--- src/rtl/hazard_ctrl.sv ---
// Hazard and forwarding controller for a 5-stage pipeline: load-use and RAW
// interlocks, EX-stage operand bypass selects, and mul/div sequencing.
module hazard_ctrl #(
  parameter int unsigned REG_BITS  = 5,
  parameter int unsigned MD_CYCLES = 32,
  parameter bit          FWD_EN    = 1'b1
) (
  input  logic                clk,
  input  logic                rst,
  input  logic                id_valid,
  input  logic [REG_BITS-1:0] id_rs,
  input  logic                id_rs_used,
  input  logic [REG_BITS-1:0] id_rt,
  input  logic                id_rt_used,
  input  logic [REG_BITS-1:0] id_dest,
  input  logic                id_wr,
  input  logic                id_is_load,
  input  logic                id_is_md,
  input  logic                id_reads_hilo,
  input  logic                branch_taken,
  output logic                stall_if_id,
  output logic                clear_if_id,
  output logic                clear_id_ex,
  output logic [1:0]          fwd_a,
  output logic [1:0]          fwd_b,
  output logic                md_busy,
  output logic                md_done
);

  localparam int unsigned CntW = $clog2(MD_CYCLES);
  localparam logic [CntW-1:0] CntLoad = CntW'(MD_CYCLES - 1);

  typedef struct packed {
    logic                valid;
    logic                wr;
    logic                load;
    logic [REG_BITS-1:0] dest;
  } slot_t;

  slot_t ex_q, ex_d, mem_q;
  logic [1:0] fwd_a_q, fwd_a_d, fwd_b_q, fwd_b_d;
  logic [CntW-1:0] md_cnt_q, md_cnt_d;
  logic md_busy_q, md_busy_d;

  // Register 0 is hardwired, so it never matches an in-flight writer.
  function automatic logic hit(input logic [REG_BITS-1:0] r, input logic used,
                               input slot_t s);
    return s.valid & s.wr & (s.dest == r) & (r != '0) & used;
  endfunction

  logic rs_ex, rt_ex, rs_mem, rt_mem;
  logic load_use, raw_nofwd, md_block, stall_int, adv, md_start;

  assign rs_ex  = hit(id_rs, id_rs_used, ex_q);
  assign rt_ex  = hit(id_rt, id_rt_used, ex_q);
  assign rs_mem = hit(id_rs, id_rs_used, mem_q);
  assign rt_mem = hit(id_rt, id_rt_used, mem_q);

  assign load_use  = (rs_ex | rt_ex) & ex_q.load;
  assign raw_nofwd = !FWD_EN & (rs_ex | rt_ex | rs_mem | rt_mem);
  assign md_block  = (id_reads_hilo | id_is_md) & md_busy_q;
  assign stall_int = id_valid & (load_use | raw_nofwd | md_block);
  assign adv       = id_valid & ~stall_int & ~branch_taken;
  assign md_start  = id_is_md & adv;

  // Branch flush wins over stall: the stalled instruction is being discarded.
  assign stall_if_id = stall_int & ~branch_taken;
  assign clear_if_id = branch_taken;
  assign clear_id_ex = stall_int | branch_taken;

  assign fwd_a   = fwd_a_q;
  assign fwd_b   = fwd_b_q;
  assign md_busy = md_busy_q;
  assign md_done = md_busy_q & (md_cnt_q == '0);

  // Next EX slot and bypass selects for the instruction entering EX.
  always_comb begin
    ex_d    = '0;
    fwd_a_d = 2'b00;
    fwd_b_d = 2'b00;
    if (adv) begin
      ex_d.valid = 1'b1;
      ex_d.wr    = id_wr;
      ex_d.load  = id_is_load;
      ex_d.dest  = id_dest;
      if (FWD_EN) begin
        // EX holds the most recent writer, so it takes priority over MEM.
        if (rs_ex && !ex_q.load) fwd_a_d = 2'b01;
        else if (rs_mem)         fwd_a_d = 2'b10;
        if (rt_ex && !ex_q.load) fwd_b_d = 2'b01;
        else if (rt_mem)         fwd_b_d = 2'b10;
      end
    end
  end

  // Mul/div countdown; a branch flush never aborts a running operation.
  always_comb begin
    md_cnt_d  = md_cnt_q;
    md_busy_d = md_busy_q;
    if (md_start) begin
      md_cnt_d  = CntLoad;
      md_busy_d = 1'b1;
    end else if (md_busy_q) begin
      if (md_cnt_q == '0) md_busy_d = 1'b0;
      else                md_cnt_d  = md_cnt_q - 1'b1;
    end
  end

  // Scoreboard shift and registered forwarding selects.
  always_ff @(posedge clk or posedge rst) begin
    if (rst) begin
      ex_q    <= '0;
      mem_q   <= '0;
      fwd_a_q <= 2'b00;
      fwd_b_q <= 2'b00;
    end else begin
      ex_q    <= ex_d;
      mem_q   <= ex_q;
      fwd_a_q <= fwd_a_d;
      fwd_b_q <= fwd_b_d;
    end
  end

  // Mul/div state; reset aborts an operation without a done pulse.
  always_ff @(posedge clk or posedge rst) begin
    if (rst) begin
      md_cnt_q  <= '0;
      md_busy_q <= 1'b0;
    end else begin
      md_cnt_q  <= md_cnt_d;
      md_busy_q <= md_busy_d;
    end
  end

endmodule

--- config.mk ---
export PLATFORM = ihp-sg13g2
export DESIGN_NAME = hazard_ctrl
export DESIGN_NICKNAME = d
export VERILOG_FILES = /design/src/rtl/hazard_ctrl.sv
export SDC_FILE = /design/constraint.sdc
export NUM_CORES = 1
export LEC_CHECK = 0
export CAP_MARGIN = 20
export CORE_UTILIZATION = 29
export CTS_CLUSTER_SIZE = 7
export DETAILED_ROUTE_END_ITERATION = 12
export DONT_BUFFER_PORTS = 1
export GPL_ROUTABILITY_DRIVEN = 0
export PLACE_DENSITY = 0.52
export SYNTH_ARGS = -nofsm -noshare
export SYNTH_HDL_FRONTEND = slang
export SYNTH_SLANG_ARGS = --single-unit
--- constraint.sdc ---
create_clock -name clk -period 1.25 [get_ports clk]
set_clock_uncertainty 0.15 [all_clocks]
set_input_delay 0.1875 -clock clk [delete_from_list [all_inputs] [get_ports clk]]
set_output_delay 0.1875 -clock clk [all_outputs]
set_load 0.02 [all_outputs]
## After elaboration in Yosys (flattened, before gate mapping)

Cells that the tools add are included.

| operators by class | value |
|---|---|
| reductions and logical operators | 8 |
| add/sub/neg operators | 1 |
| equality and inequality tests | 5 |
| bitwise logic cells | 28 |
| multiplexer cells | 13 |

Operators by type and width:

| kind | number |
|---|---|
| bitwise AND 1 bit | 22 |
| equality test 5 bit | 4 |
| two-way mux 5 bit | 3 |
| two-way mux 2 bit | 6 |
| nonzero test 5 bit | 2 |
| two-way mux 8 bit | 1 |
| zero test 5 bit | 1 |
| subtractor 5 x 1 -> 5 bit, second input constant | 1 |
| OR 1 bit | 4 |
| two-way mux 1 bit | 3 |
| logical AND 1 bit | 2 |
| != test 2 bit, second input constant | 1 |
| NOT 1 bit | 2 |
| AND reduction 2 bit | 1 |
| nonzero test 2 bit | 1 |
| zero test 1 bit | 1 |

| word-level totals | value |
|---|---|
| input port bits | 25 |
| word-level logic and storage cells | 66 |
| output and inout bits | 9 |
| register bits after elaboration | 25 |

## Longest topological paths before layout

Gate-level depths: netlist (run 1).

| depth | value |
|---|---|
| depth after elaboration | 14 |
| gate-level depth with buffers | 6 |
| gate-level depth less buffers | 5 |

## Worst setup path before layout (run 1)

No wires, ideal clock.

| path | value |
|---|---|
| path kind | input to output |
| start | input id_rs[4] |
| end | output clear_id_ex |
| stages on the path | 4 |
| path slack | 0.095 ns |
| data arrival time | 0.818 ns |
| data required time | 0.912 ns |
| buffers on the path | 0 |
| cell sequence | nor4_1 > a221oi_1 > a22oi_1 > o21ai_1 |

| between the ends | value |
|---|---|
| word-level cells in the longest chain between the ends | 9 |
| elaborated cells on any way between the ends | 10 |
| those cells by class | 1 x eq/ne; 8 x bitwise; 1 x reduce/logical |

Ends and longest elaborated chain:

| what | line | RTL |
|---|---|---|
| start: declaration | 11 | `input logic [REG_BITS-1:0] id_rs,` |
| equality test 5 bit | 48 | `return s.valid & s.wr & (s.dest == r) & (r != '0) & used;` |
| bitwise AND 1 bit | 48 |  |
| bitwise AND 1 bit * (2 in series) | 48 |  |
| OR 1 bit * | - |  |
| bitwise AND 1 bit * | 59 | `assign load_use = (rs_ex \| rt_ex) & ex_q.load;` |
| OR 1 bit * | 62 | `assign stall_int = id_valid & (load_use \| raw_nofwd \| md_block);` |
| bitwise AND 1 bit * | 62 |  |
| OR 1 bit * | 69 | `assign clear_id_ex = stall_int \| branch_taken;` |
| end: declaration | 23 | `output logic clear_id_ex,` |

Every way passes the cells marked *; elsewhere a longest branch is shown, timed or not.

## Worst setup path after layout (run 1)

| path | value |
|---|---|
| start | register ex_q[6] in the netlist's numbering |
| end | output clear_id_ex |

| between the ends | value |
|---|---|
| word-level cells in the longest chain between the ends | 9 |
| elaborated cells on any way between the ends | 12 |
| those cells by class | 12 x bitwise |

Ends and longest elaborated chain:

| what | line | RTL |
|---|---|---|
| start: declaration | 40 | `slot_t ex_q, ex_d, mem_q;` |
| start signal: assignment | 112 | `ex_q <= '0;` |
| start signal: assignment | 117 | `ex_q <= ex_d;` |
| bitwise AND 1 bit * | 48 |  |
| bitwise AND 1 bit (3 in series) | 48 |  |
| OR 1 bit * | - |  |
| bitwise AND 1 bit * | 59 |  |
| OR 1 bit * | 62 |  |
| bitwise AND 1 bit * | 62 |  |
| OR 1 bit * | 69 |  |

Marks and branches as above.

==> results of run 1 <==
## metrics by stage
step	cell area (um^2)	total power, W	hold slack (ns)	setup TNS [ns]	std cells
2_1_floorplan	2400	0.00158	0.0624	0	146
3_3_place_gp	2520	0.00167	0.0795	-0.573	161
3_5_place_dp	2520	0.00168	0.0786	-0.923	161
4_1_cts	2890	0.00206	0.0461	-0.898	185
5_1_grt	3030	0.00220	0.0578	-4.26	197
6_report	3030	0.00210	0.0540	-2.58	197
## cells by family (layout without fill, tap and decap cells)
family,Yosys count,after routing
XOR/XNOR,19,19
flip-flops,25,25
buffers and inverters,19,70
AO/OA/AOI/OAI,24,24
AND/OR/NAND/NOR,59,59
## how the worst max path moves through the flow
stage                   from          end  slack [ns]  depth (start not counted)
4_1_cts              ex_q[4]  clear_id_ex       -0.18                          5
6_report             ex_q[6]  clear_id_ex       -0.19                          5
3_5_place_dp        id_rs[4]      ex_q[1]       -0.08                          6
5_1_grt              ex_q[4]  stall_if_id       -0.28                          5
3_3_place_gp   id_reads_hilo     fwd_a[1]       -0.06                          5
2_1_floorplan       id_rs[4]  clear_id_ex        0.09                          4
## cell type report
cell class                      instances  area (um^2)
Inverter                               17         94.3
Multi-Input combinational cell        102         1150
Clock inverter                          3         16.3
Fill cell                             506         4850
Sequential cell                        25         1240
Clock buffer                            5         72.6
Timing Repair Buffer                   45          464
## registers in the layout (all words and copies together), names as in the netlist
name,cells
md_busy,1
md_cnt_q,5
mem_q,7
ex_q,8
fwd_b,2
fwd_a,2
## metal layers
metal	GRT usage	wire length [um]	up-vias
Metal1	-	-	616
Metal2	0.126	2990	516
Metal3	0.0547	1660	42
Metal4	0.00299	295	0
Metal5	0	0	-
## layout by cell type, fill, tap and decap left out, types with 10 or more instances in the layout
cell type / instances
sg13g2_buf_1: 26
sg13g2_inv_1: 19
sg13g2_dfrbpq_1: 17
sg13g2_xor2_1: 13
sg13g2_o21ai_1: 12
sg13g2_nand2_1: 11
sg13g2_nor2_2: 10
sg13g2_dlygate4sd3_1: 10
## report_power, final
part / internal, W / switching, W / total (W)
logic: 0.000198 / 0.000215 / 0.000413
clock network: 0.000155 / 0.000175 / 0.000330
registers: 0.00127 / 0.0000862 / 0.00136
total: 0.00162 / 0.000475 / 0.00210
## repair_timing
| action | 4_1_cts | 5_1_grt |
|---|---|---|
| pin swaps | 17 | 16 |
| setup endpoints to repair | 16 | 21 |
| setup buffers | 6 | 13 |
| hold endpoints to repair | 10 | 0 |
| resized for setup | 18 | 13 |
| hold buffers | 10 | 0 |
| cloned | 0 | 0 |
## worst max-delay path: stages, from the launching register on
cell and delay, ns:
sg13g2_dfrbpq_2 0.21, sg13g2_nand3_1 0.12, sg13g2_nor4_2 0.17, sg13g2_a22oi_1 0.16, sg13g2_o21ai_1 0.13, sg13g2_buf_4 0.13
## cell usage after synthesis
cell type,count
sg13g2_nand2_1,11
sg13g2_a221oi_1,2
sg13g2_and4_1,1
sg13g2_nor2_1,14
sg13g2_a22oi_1,1
sg13g2_xor2_1,13
sg13g2_xnor2_1,6
sg13g2_nor2b_2,1
sg13g2_buf_1,1
sg13g2_or4_1,1
sg13g2_nor4_2,2
sg13g2_a21oi_1,8
sg13g2_nand2b_1,2
sg13g2_buf_4,1
sg13g2_and2_1,2
sg13g2_nor4_1,6
sg13g2_or2_1,2
sg13g2_a21oi_2,1
sg13g2_nand4_1,6
sg13g2_nand3_1,5
sg13g2_dfrbpq_1,25
sg13g2_o21ai_1,12
sg13g2_inv_1,17
sg13g2_nor3_1,6
==> out/results.txt, run 1 <==
The number of vias in the routed layout came out at 1,174. For the finished layout, the period the worst path requires is 1.44 ns. The layout net count is 221. The worst register-to-register path has a depth of 7. Entering global routing, the biggest net connects 9 pins.

The number of standard-cell rows in the floorplan was 23. The number of violations of the max-capacitance limit was 0; the number of sinks handled by clock tree synthesis was 25. Yosys attributes the largest share of cell area to sg13g2_dfrbpq_1 (51%), sg13g2_xor2_1 (7.9%), sg13g2_o21ai_1 (4.5%), sg13g2_nor2_1 (4.2%), sg13g2_inv_1 (3.9%). Timing would allow up to 693 MHz. Of all nets on the critical path, the largest fanout is 4.

For the pin with the worst max-slew slack, the measured transition is 0.237 ns. The placeable core region was 0.00789 mm^2; the simple-gate share of the synthesized area was 0.230. The number of nets produced by synthesis was 171. The logs give 0.385 for the share of the core filled with cells in the final layout and 1 for the number of synthesis warnings.

The floorplan die height came out at 126 um. The share of the yosys chip area belonging to registers is 0.510, and the top-area cell type share of the netlist area is 0.510. The clock latency reported for the late side of the worst-skew pair was 0.19 ns; the effective utilization at floorplan was 0.305. In this run, synthesis produced a sequential element count of 25. After synthesis, the netlist uses 24 different library cells.

Before CTS, the worst setup slack after placement is -0.0809 ns. The worst hold path passes through 3 cells. The tools report the half-perimeter wire length after detailed placement as 3.68 mm.

The final worst slack came out at -0.194 ns. Counting along the longest clock path gives a buffer depth of 2. For this block, the initial DRC count from the detailed router was 80. Number of slew-limit violations in the final report: 0. The flow ran to the end, but the final reports show violations. Initial antenna violation count: 0.

The synthesized-area fraction occupied by ao, oa, aoi and oai cells works out to 0.0982. After detailed routing, the number of vias per cell comes to 5.96. For hold timing, the worst endpoint is fwd_b[1].

sg13g2_dfrbpq_1 takes more of the synthesized area than any other cell. Synthesis handed over a netlist of 146 instances. TritonCTS built the clock tree. The fraction of final layout cells with drive strength greater than 1 was 0.213. The tap cell count is 0, and the synthesized area per cell is 16.5 um^2. For the max-fanout violation count, the log shows 0.

The largest family of logic cells by synthesized area is simple AND/OR/NAND/NOR gates. The post-synthesis share of cell area spent on xor and xnor gates works out to 0.115. For this design the top-level I/O count stands at 34. STA classifies the critical path endpoint as an output port. The area added between synthesis and finish is 26.3%, and the DRC violation count after routing is 0. The first-pass iteration count of the detailed router is 4, and the routed length per placed instance is 25.1 um. Dividing total power by cell area gives a power density of 692 mW/mm^2. The post-synthesis mux area share is 0. The startpoint identified for the worst hold timing path is id_rt[4]. The checks that failed: setup timing. In this run the critical register-to-register path is launched from ex_q[4]. The total wire length was 4.95 mm; the reported leakage power was 316 nW.

Number of buffers created by CTS: 5. Port buffering added 0 buffers. The first global-routing pass estimated 7.47 mm of wire. The worst path required time was 0.91 ns; the relative slew slack was 0.905. Setup repair after global routing could not meet its margin everywhere. The clock root buffer was sg13g2_buf_4.

The H-tree generated during clock tree synthesis spans 2 levels. The netlist area before placement was 0.00240 mm^2; the chip width was 126 um. In this run the critical register-to-register path is captured at md_busy. The tools report the peak supply drop as 0.00412 V. The run gives 0 as the sum of overflow across all layers after global routing.

The worst setup path is of the register to output port kind. The worst-case register-to-register setup slack is -0.17 ns, and the post-CTS clock slew at the launch and capture registers of the worst setup and hold paths is 0.05 ns. The run gives 18 as the total of endpoints with negative setup slack in the final report. The number of hold-slack violations in the final timing report is 0, and the number of global-route vias before repair is 1,146. For the remaining number of nets flagged by the antenna check after routing, the log shows 0. The repair_antennas step left the layout with diodes totalling 0. The floorplan step defined a die boundary enclosing 0.0159 mm^2. Data arrives at the worst endpoint at 1.11 ns.

In this run the worst hold path is classified as input port to register. The aggregate global-route resource usage is 0.0435. Fraction of the cycle the final worst path needs: 1.16.

STA classifies the critical path startpoint as a register.
No activity file was read; power rests on OpenSTA's default activity.
==> inputs of run 2 (changes only) <==
--- a/config.mk
+++ b/config.mk
@@ -6,6 +6,7 @@
 export NUM_CORES = 1
 export LEC_CHECK = 0
 export CAP_MARGIN = 20
+export CORE_MARGIN = 20
 export CORE_UTILIZATION = 29
 export CTS_CLUSTER_SIZE = 7
 export DETAILED_ROUTE_END_ITERATION = 12
==> constraint.sdc (replaced) <==
create_clock -name clk -period 1.25 [get_ports clk]
set_clock_uncertainty 0.15 [all_clocks]
set_input_delay 0.1875 -clock clk [delete_from_list [all_inputs] [get_ports clk]]
set_output_delay 0.1875 -clock clk [all_outputs]
set_load 0.005 [all_outputs]
==> out/results.txt, run 2 (synthesis gave the netlist of run 1 again) <==
Worst-case register-to-register setup slack: -0.11 ns (+0.06 ns). The relative slew slack was 0.911 (+0.00614); the worst hold slack across all endpoints was 0.0465 ns (-0.00753 ns). The sum of overflow across all layers after global routing was 0 (unchanged). The run finished, with violations left. For the clock latency reported for the late side of the worst-skew pair, the log shows 0.19 ns (about the same).

The routed length per placed instance works out to 26.3 um (+4.5%). STA classifies the critical path startpoint as a register. Setup repair after global routing could not meet its margin everywhere.

The run gives 25 (unchanged) as the number of sinks handled by clock tree synthesis. Number of H-tree branching levels: 2 (unchanged). The count of filler cells inserted in the layout is 523 (+3.4%). The power dissipated by switching net loads was 0.000455 W (-4.2%); the fraction of power consumed by combinational cells was 0.173 (-0.024). For the number of slew-limit violations in the final report, the log shows 0 (unchanged).

For the final worst slack, the log shows -0.156 ns (+0.0383 ns). The number of violations reported at the end of detailed-routing iteration 0 was 67 (-16%); the slew at the pin closest to its max-slew limit was 0.222 ns (-0.0154 ns). The total wire length came out at 4.94 mm (-0.28%).

The number of I/O port buffers is 0 (unchanged), and the first-pass iteration count of the detailed router is 4 (unchanged). The capturing element type of the critical path was an output port. The logs give 0 (unchanged) for the antenna diode count and 257 um (-13%) for the Metal4 routed wirelength.

The total negative setup slack is -0.986 ns (+1.60 ns), and the number of vias in the routed layout is 1,149 (-2.1%). The run gives 0.00158 W (-2.6%) as the total internal power. The die footprint was 0.0172 mm^2 (+8.1%). The logs give 0 (unchanged) for the DRC violation count after routing and 17 (-1) for the total of endpoints with negative setup slack in the final report. The floorplan die height was 131 um (+4.0%). The library cell used most frequently in the layout, excluding fill and tap cells, is sg13g2_dfrbpq_1. The post-CTS clock slew at the launch and capture registers of the worst setup and hold paths was 0.05 ns (about the same); the number of violations of the max-capacitance limit was 0 (unchanged). The run gives 0 (unchanged) as the tap cell count. In this run the worst setup path terminates at clear_id_ex. The critical-path maximum fanout works out to 5 (+1). The highest clock rate is 711 MHz (+2.7%), and the fraction of final layout cells with drive strength greater than 1 is 0.144 (-0.0696).

The max-fanout violation count is 0 (unchanged), and the fraction of the cycle the final worst path needs is 1.12 (-0.0306). For the layout net count, the log shows 212 (-4.1%). Clock period minus final worst setup slack: 1.41 ns (-0.0383 ns). TritonCTS built the clock tree. The register bank with the most flops was ex_q.

The half-perimeter wire length after detailed placement is 3.81 mm (+3.4%). The logs give 2 (unchanged) for the largest buffer count on any clock path and 0.0404 (-0.00310) for the aggregate global-route resource usage. The wire length on Metal2 came out at 2.98 mm (-0.37%). The placeable core region is 0.00789 mm^2 (unchanged), and the flip-flop count of the largest register after layout is 8 (unchanged). The power per standard cell area was 696 mW/mm^2 (+0.67%); the number of vias per cell was 6.11 (+2.6%). The checks that failed: setup timing. The area added between synthesis and finish was 21.7%. The routed length on Metal3 came out at 1.70 mm (+2.1%). The startpoint identified for the worst register-to-register timing path is ex_q[0].

The clock root buffer was sg13g2_buf_4. The effective utilization at floorplan is 0.305 (unchanged). The logs give 0.00111 mm^2 (-3.3%) for the total area of multi-input combinational cells and 0.00204 W (-3.0%) for the total design power. The area of all sequential standard cells came out at 0.00123 mm^2 (-0.59%). In this run the worst hold path is classified as input port to register. The arrival time of data at the critical path endpoint was 1.07 ns (-0.04 ns). For the peak supply drop, the log shows 0.00256 V (-38%). The number of placed I/O pins is 34 (unchanged). The worst setup path is of the register to output port kind. The chip width works out to 131 um (+4.0%). The run gives 320 nW (+1.1%) as the reported leakage power.

The run gives 7.51 mm (+0.48%) as the wire length of the first global-routing pass. For the initial antenna violation count, the log shows 0 (unchanged). The tools report the worst path required time as 0.91 ns (about the same). Share of the core filled with cells in the final layout: 0.371 (-0.0140). The number of global-route vias before repair is 1,167 (+1.8%). In this run the worst setup path begins at ex_q[0]. The remaining number of nets flagged by the antenna check after routing is 0 (unchanged).

For the share of total power in the clock network, the log shows 0.163 (+0.006). The run gives 23 (unchanged) as the number of standard-cell rows in the floorplan. The tools report the share of power burned in registers as 0.663 (+0.017). Number of buffers created by CTS: 5 (unchanged). The largest net degree at the start of global routing is 9 (unchanged), and the net switching share of the total power is 0.224 (-0.00287). The number of hold-slack violations in the final timing report was 0 (unchanged). In the final layout, the registers with the most flip-flops are ex_q (8), mem_q (7), md_cnt_q (5).

The worst register-to-register path ends at md_busy. The top cell types in the final layout, fill and taps aside, are sg13g2_dfrbpq_1 (21), sg13g2_inv_1 (20), sg13g2_buf_1 (18). The logic depth of the worst register-to-register path works out to 8 (+1).
run 2: cell types whose count changed in the layout (fill, tap and decap cells not counted), sizes merged:
cell  delta
buf      -9
run 2: final cells by class:
| cell class | instances | area share |
|---|---|---|
| Timing Repair Buffer | 36 | 0.137 |
| Sequential cell | 25 | 0.421 |
| Clock buffer | 5 | 0.0248 |
| Multi-Input combinational cell | 102 | 0.379 |
| Inverter | 17 | 0.0317 |
| Clock inverter | 3 | 0.00559 |
run 2: repair_timing:
item,4_1_cts,5_1_grt
endpoints found under the hold margin,10,0
pin swaps,10,15
gates cloned,0,0
setup endpoints to repair,8,20
gates resized for setup,7,11
hold buffers,10,0
setup buffers,5,6
run 2: power groups by stage:
stage	Combinational, W	Sequential [W]	Clock, W
CTS	0.000335	0.00135	0.000348
global route	0.000396	0.00136	0.000373
floorplan	0.000220	0.00134	0
global placement	0.000297	0.00135	0
finish	0.000353	0.00135	0.000333
detailed placement	0.000302	0.00136	0
run 2: per-layer routing:
layer / part of all wire / vias up / global-route usage
Metal5: 0 / - / 0
Metal4: 0.052 / 0 / 0.00436
Metal3: 0.34 / 36 / 0.0511
Metal2: 0.60 / 509 / 0.115
Metal1: - / 604 / -
run 2: critical path, cell delays in order (launching register included):
cell	delay (ns)
sg13g2_dfrbpq_2	0.20
sg13g2_or2_1	0.11
sg13g2_a221oi_1	0.19
sg13g2_a22oi_1	0.14
sg13g2_buf_2	0.11
sg13g2_o21ai_1	0.12
run 2: worst min path at each step:
stage                  start     endpoint  slack, ns  cells after the start
floorplan            ex_q[7]     mem_q[7]       0.06                      0
global placement     ex_q[4]     mem_q[4]       0.07                      0
detailed placement   ex_q[7]     mem_q[7]       0.08                      0
CTS                 id_is_md  md_cnt_q[1]       0.03                      2
global route        id_is_md  md_cnt_q[1]       0.05                      2
finish              id_is_md  md_cnt_q[1]       0.05                      2
run 2: stage by stage:
| step | cell area, um^2 | instances | setup slack (ns) |
|---|---|---|---|
| after floorplan | 2400 | 146 | 0.0993 |
| after global placement | 2490 | 159 | -0.0462 |
| after detailed placement | 2490 | 159 | -0.0288 |
| after CTS | 2820 | 182 | -0.147 |
| after global routing | 2920 | 188 | -0.241 |
| final | 2920 | 188 | -0.156 |
==> inputs of run 3 (changes only) <==
--- a/config.mk
+++ b/config.mk
@@ -6,6 +6,7 @@
 export NUM_CORES = 1
 export LEC_CHECK = 0
 export CAP_MARGIN = 20
+export CORE_ASPECT_RATIO = 0.75
 export CORE_MARGIN = 20
 export CORE_UTILIZATION = 29
 export CTS_CLUSTER_SIZE = 7
==> out/results.txt, run 3 (synthesis gave the netlist of run 1 again) <==
The run gives 0.20 ns (about the same) as the clock latency reported for the late side of the worst-skew pair. The number of standard-cell rows in the floorplan came out at 20 (-13%). Number of sinks handled by clock tree synthesis: 25 (unchanged).

The final reports fail on setup timing. The largest registers in the layout are ex_q (8), mem_q (7), md_cnt_q (5). Peak supply drop: 0.00353 V (+38%).

The initial antenna violation count is 0 (unchanged). The tools report the reg-to-reg critical path startpoint as ex_q[4]. The logs give 0 (unchanged) for the DRC violation count after routing and 326 nW (+1.8%) for the reported leakage power. The share of total power in the clock network was 0.161 (-0.002); the count of cells along the worst hold path was 2 (unchanged). The wire length of the first global-routing pass is 7.61 mm (+1.3%). The tools report the worst hold slack across all endpoints as 0.0173 ns (-0.0291 ns). Final worst slack: -0.183 ns (-0.0278 ns). The tools report the number of hold-slack violations in the final timing report as 0 (unchanged). Leaving out fill and tap cells, the most frequent cells in the layout are sg13g2_dfrbpq_1 (21), sg13g2_inv_1 (19), sg13g2_buf_1 (18).

The number of buffers created by CTS is 5 (unchanged). Flip-flop count of the largest register after layout: 8 (unchanged). The logic depth of the worst register-to-register path was 7 (-1); the placeable core region was 0.00791 mm^2 (+0.30%). The die footprint was 0.0172 mm^2 (+0.44%); the wire length on Metal2 was 2.65 mm (-11%). The routed length per placed instance is 25.8 um (-1.6%).

Largest buffer count on any clock path: 2 (unchanged). The worst setup path is captured at an output port. The run gives 17 (unchanged) as the total of endpoints with negative setup slack in the final report.

The slew at the pin closest to its max-slew limit came out at 0.205 ns (-0.0168 ns). Total wire length: 4.83 mm (-2.1%). The power per standard cell area was 706 mW/mm^2 (+1.4%); the first-pass iteration count of the detailed router was 4 (unchanged). Cell area after placement: 0.00249 mm^2 (-0.22%). The floorplan die height came out at 119 um (-9.3%). The layout net count is 211 (-0.47%), and the aggregate global-route resource usage is 0.0396 (-0.000770). The post-CTS clock slew at the launch and capture registers of the worst setup and hold paths is 0.05 ns (about the same), and the sum of overflow across all layers after global routing is 0 (unchanged).

The start point of the worst min-delay path is id_is_md. The fraction of final layout cells with drive strength greater than 1 is 0.171 (+0.0275), and the number of H-tree branching levels is 2 (unchanged). The total internal power is 0.00158 W (-0.14%).

Fraction of the cycle the final worst path needs: 1.15 (+0.0222). The relative slew slack is 0.918 (+0.00669). The most common cell after layout, fill and taps aside is sg13g2_dfrbpq_1. The run gives 1.94 mm (+14%) as the routed length on Metal3.

Fraction of power consumed by combinational cells: 0.175 (+0.002). Setup repair after global routing could not meet its margin everywhere. For the number of violations reported at the end of detailed-routing iteration 0, the log shows 67 (unchanged). Counting flops per register, the top entry is ex_q. Type of the worst setup path: register to output port. The highest clock rate came out at 698 MHz (-1.9%).

Clock root buffer: sg13g2_buf_4. The number of vias in the routed layout came out at 1,189 (+3.5%). Total design power: 0.00204 W (about the same). For the number of placed instances with taps included, the log shows 158 (-0.63%). The flow ran to the end, but the final reports show violations.

The critical-path maximum fanout is 3 (-2), and the clock period minus final worst setup slack is 1.43 ns (+0.0278 ns). The endpoint identified for the worst register-to-register timing path is ex_q[6]. STA classifies the critical path startpoint as a register. The worst hold endpoint is md_cnt_q[2].

For the power dissipated by switching net loads, the log shows 0.000458 W (+0.65%). The number of vias per cell came out at 6.36 (+4.0%). The logs give 0.304 (-0.000908) for the effective utilization at floorplan and 0.00288 mm^2 (-1.3%) for the final design instance area without fill. Arrival time of data at the critical path endpoint: 1.10 ns (+0.03 ns).

For the number of standard cells in the final layout excluding fillers, the log shows 187 (-0.53%). The number of I/O port buffers was 0 (unchanged); the number of violations of the max-capacitance limit was 0 (unchanged). The number of global-route vias before repair is 1,209 (+3.6%). The run gives 0 (unchanged) as the tap cell count.

The number of placed I/O pins is 34 (unchanged). TritonCTS built the clock tree. The worst path required time came out at 0.91 ns (about the same).

The run gives -0.08 ns (+0.03 ns) as the worst-case register-to-register setup slack. The area added between synthesis and finish is 20.1%, and the number of slew-limit violations in the final report is 0 (unchanged). For the remaining number of nets flagged by the antenna check after routing, the log shows 0 (unchanged). The chip width was 145 um (+11%); the max-fanout violation count was 0 (unchanged).

The tools report the share of power burned in registers as 0.664 (about the same). The Metal4 routed wirelength was 236 um (-8.2%); the antenna diode count was 0 (unchanged). The net switching share of the total power was 0.225 (+0.00138).

For the largest net degree at the start of global routing, the log shows 9 (unchanged). The topmost layer with routed signal wires is Metal4. The type of the tightest min-delay check was input port to register. For the half-perimeter wire length after detailed placement, the log shows 3.80 mm (about the same).
[run 3: how the worst max path moves through the flow]
| stage | startpoint | endpoint | slack (ns) |
|---|---|---|---|
| after floorplan | ex_q[0] | md_busy | 0.1 |
| after global placement | ex_q[0] | md_cnt_q[1] | -0.07 |
| after detailed placement | ex_q[0] | md_cnt_q[1] | -0.06 |
| after CTS | ex_q[4] | stall_if_id | -0.13 |
| after global routing | ex_q[2] | stall_if_id | -0.24 |
| final | ex_q[4] | stall_if_id | -0.18 |
[run 3: repair_timing]
item,in CTS,in global routing
endpoints found under the hold margin,9,0
hold buffers,9,0
setup buffers,9,4
setup endpoints to repair,8,21
resized for setup,7,12
pin swaps,15,11
[run 3: power groups by stage]
stage	Combinational, W	Clock [W]	Sequential, W
after floorplan	0.000220	0	0.00134
after global placement	0.000296	0	0.00136
after detailed placement	0.000308	0	0.00136
after CTS	0.000339	0.000340	0.00135
after global routing	0.000396	0.000365	0.00136
final	0.000356	0.000327	0.00135
[run 3: worst max-delay path, cell delays in order (launching register included)]
cell and delay, ns:
sg13g2_dfrbpq_2 0.20, sg13g2_xor2_1 0.13, sg13g2_nor4_1 0.21, sg13g2_a22oi_1 0.14, sg13g2_buf_2 0.12, sg13g2_o21ai_1 0.12
[run 3: cell type report]
cell class                 count  area, um^2
inverter                      17        94.3
fill                         511        5030
clock buffer                   5        72.6
clock inverter                 3        16.3
timing repair buffer          35         356
multi-input combinational    102        1110
sequential                    25        1230
[run 3: through the flow]
stage	utilization	worst slack (ns)	TNS, ns
6_report	0.365	-0.183	-1.15
5_1_grt	0.365	-0.245	-2.09
4_1_cts	0.356	-0.133	-0.257
3_5_place_dp	0.314	-0.0582	-0.245
3_3_place_gp	0.314	-0.0670	-0.240
2_1_floorplan	-	0.0993	0
[run 3: routing by layer]
layer   global-route usage  vias to the layer above
Metal1                   -                      601
Metal2               0.108                      545
Metal3              0.0564                       43
Metal4             0.00110                        0
Metal5                   0                        -
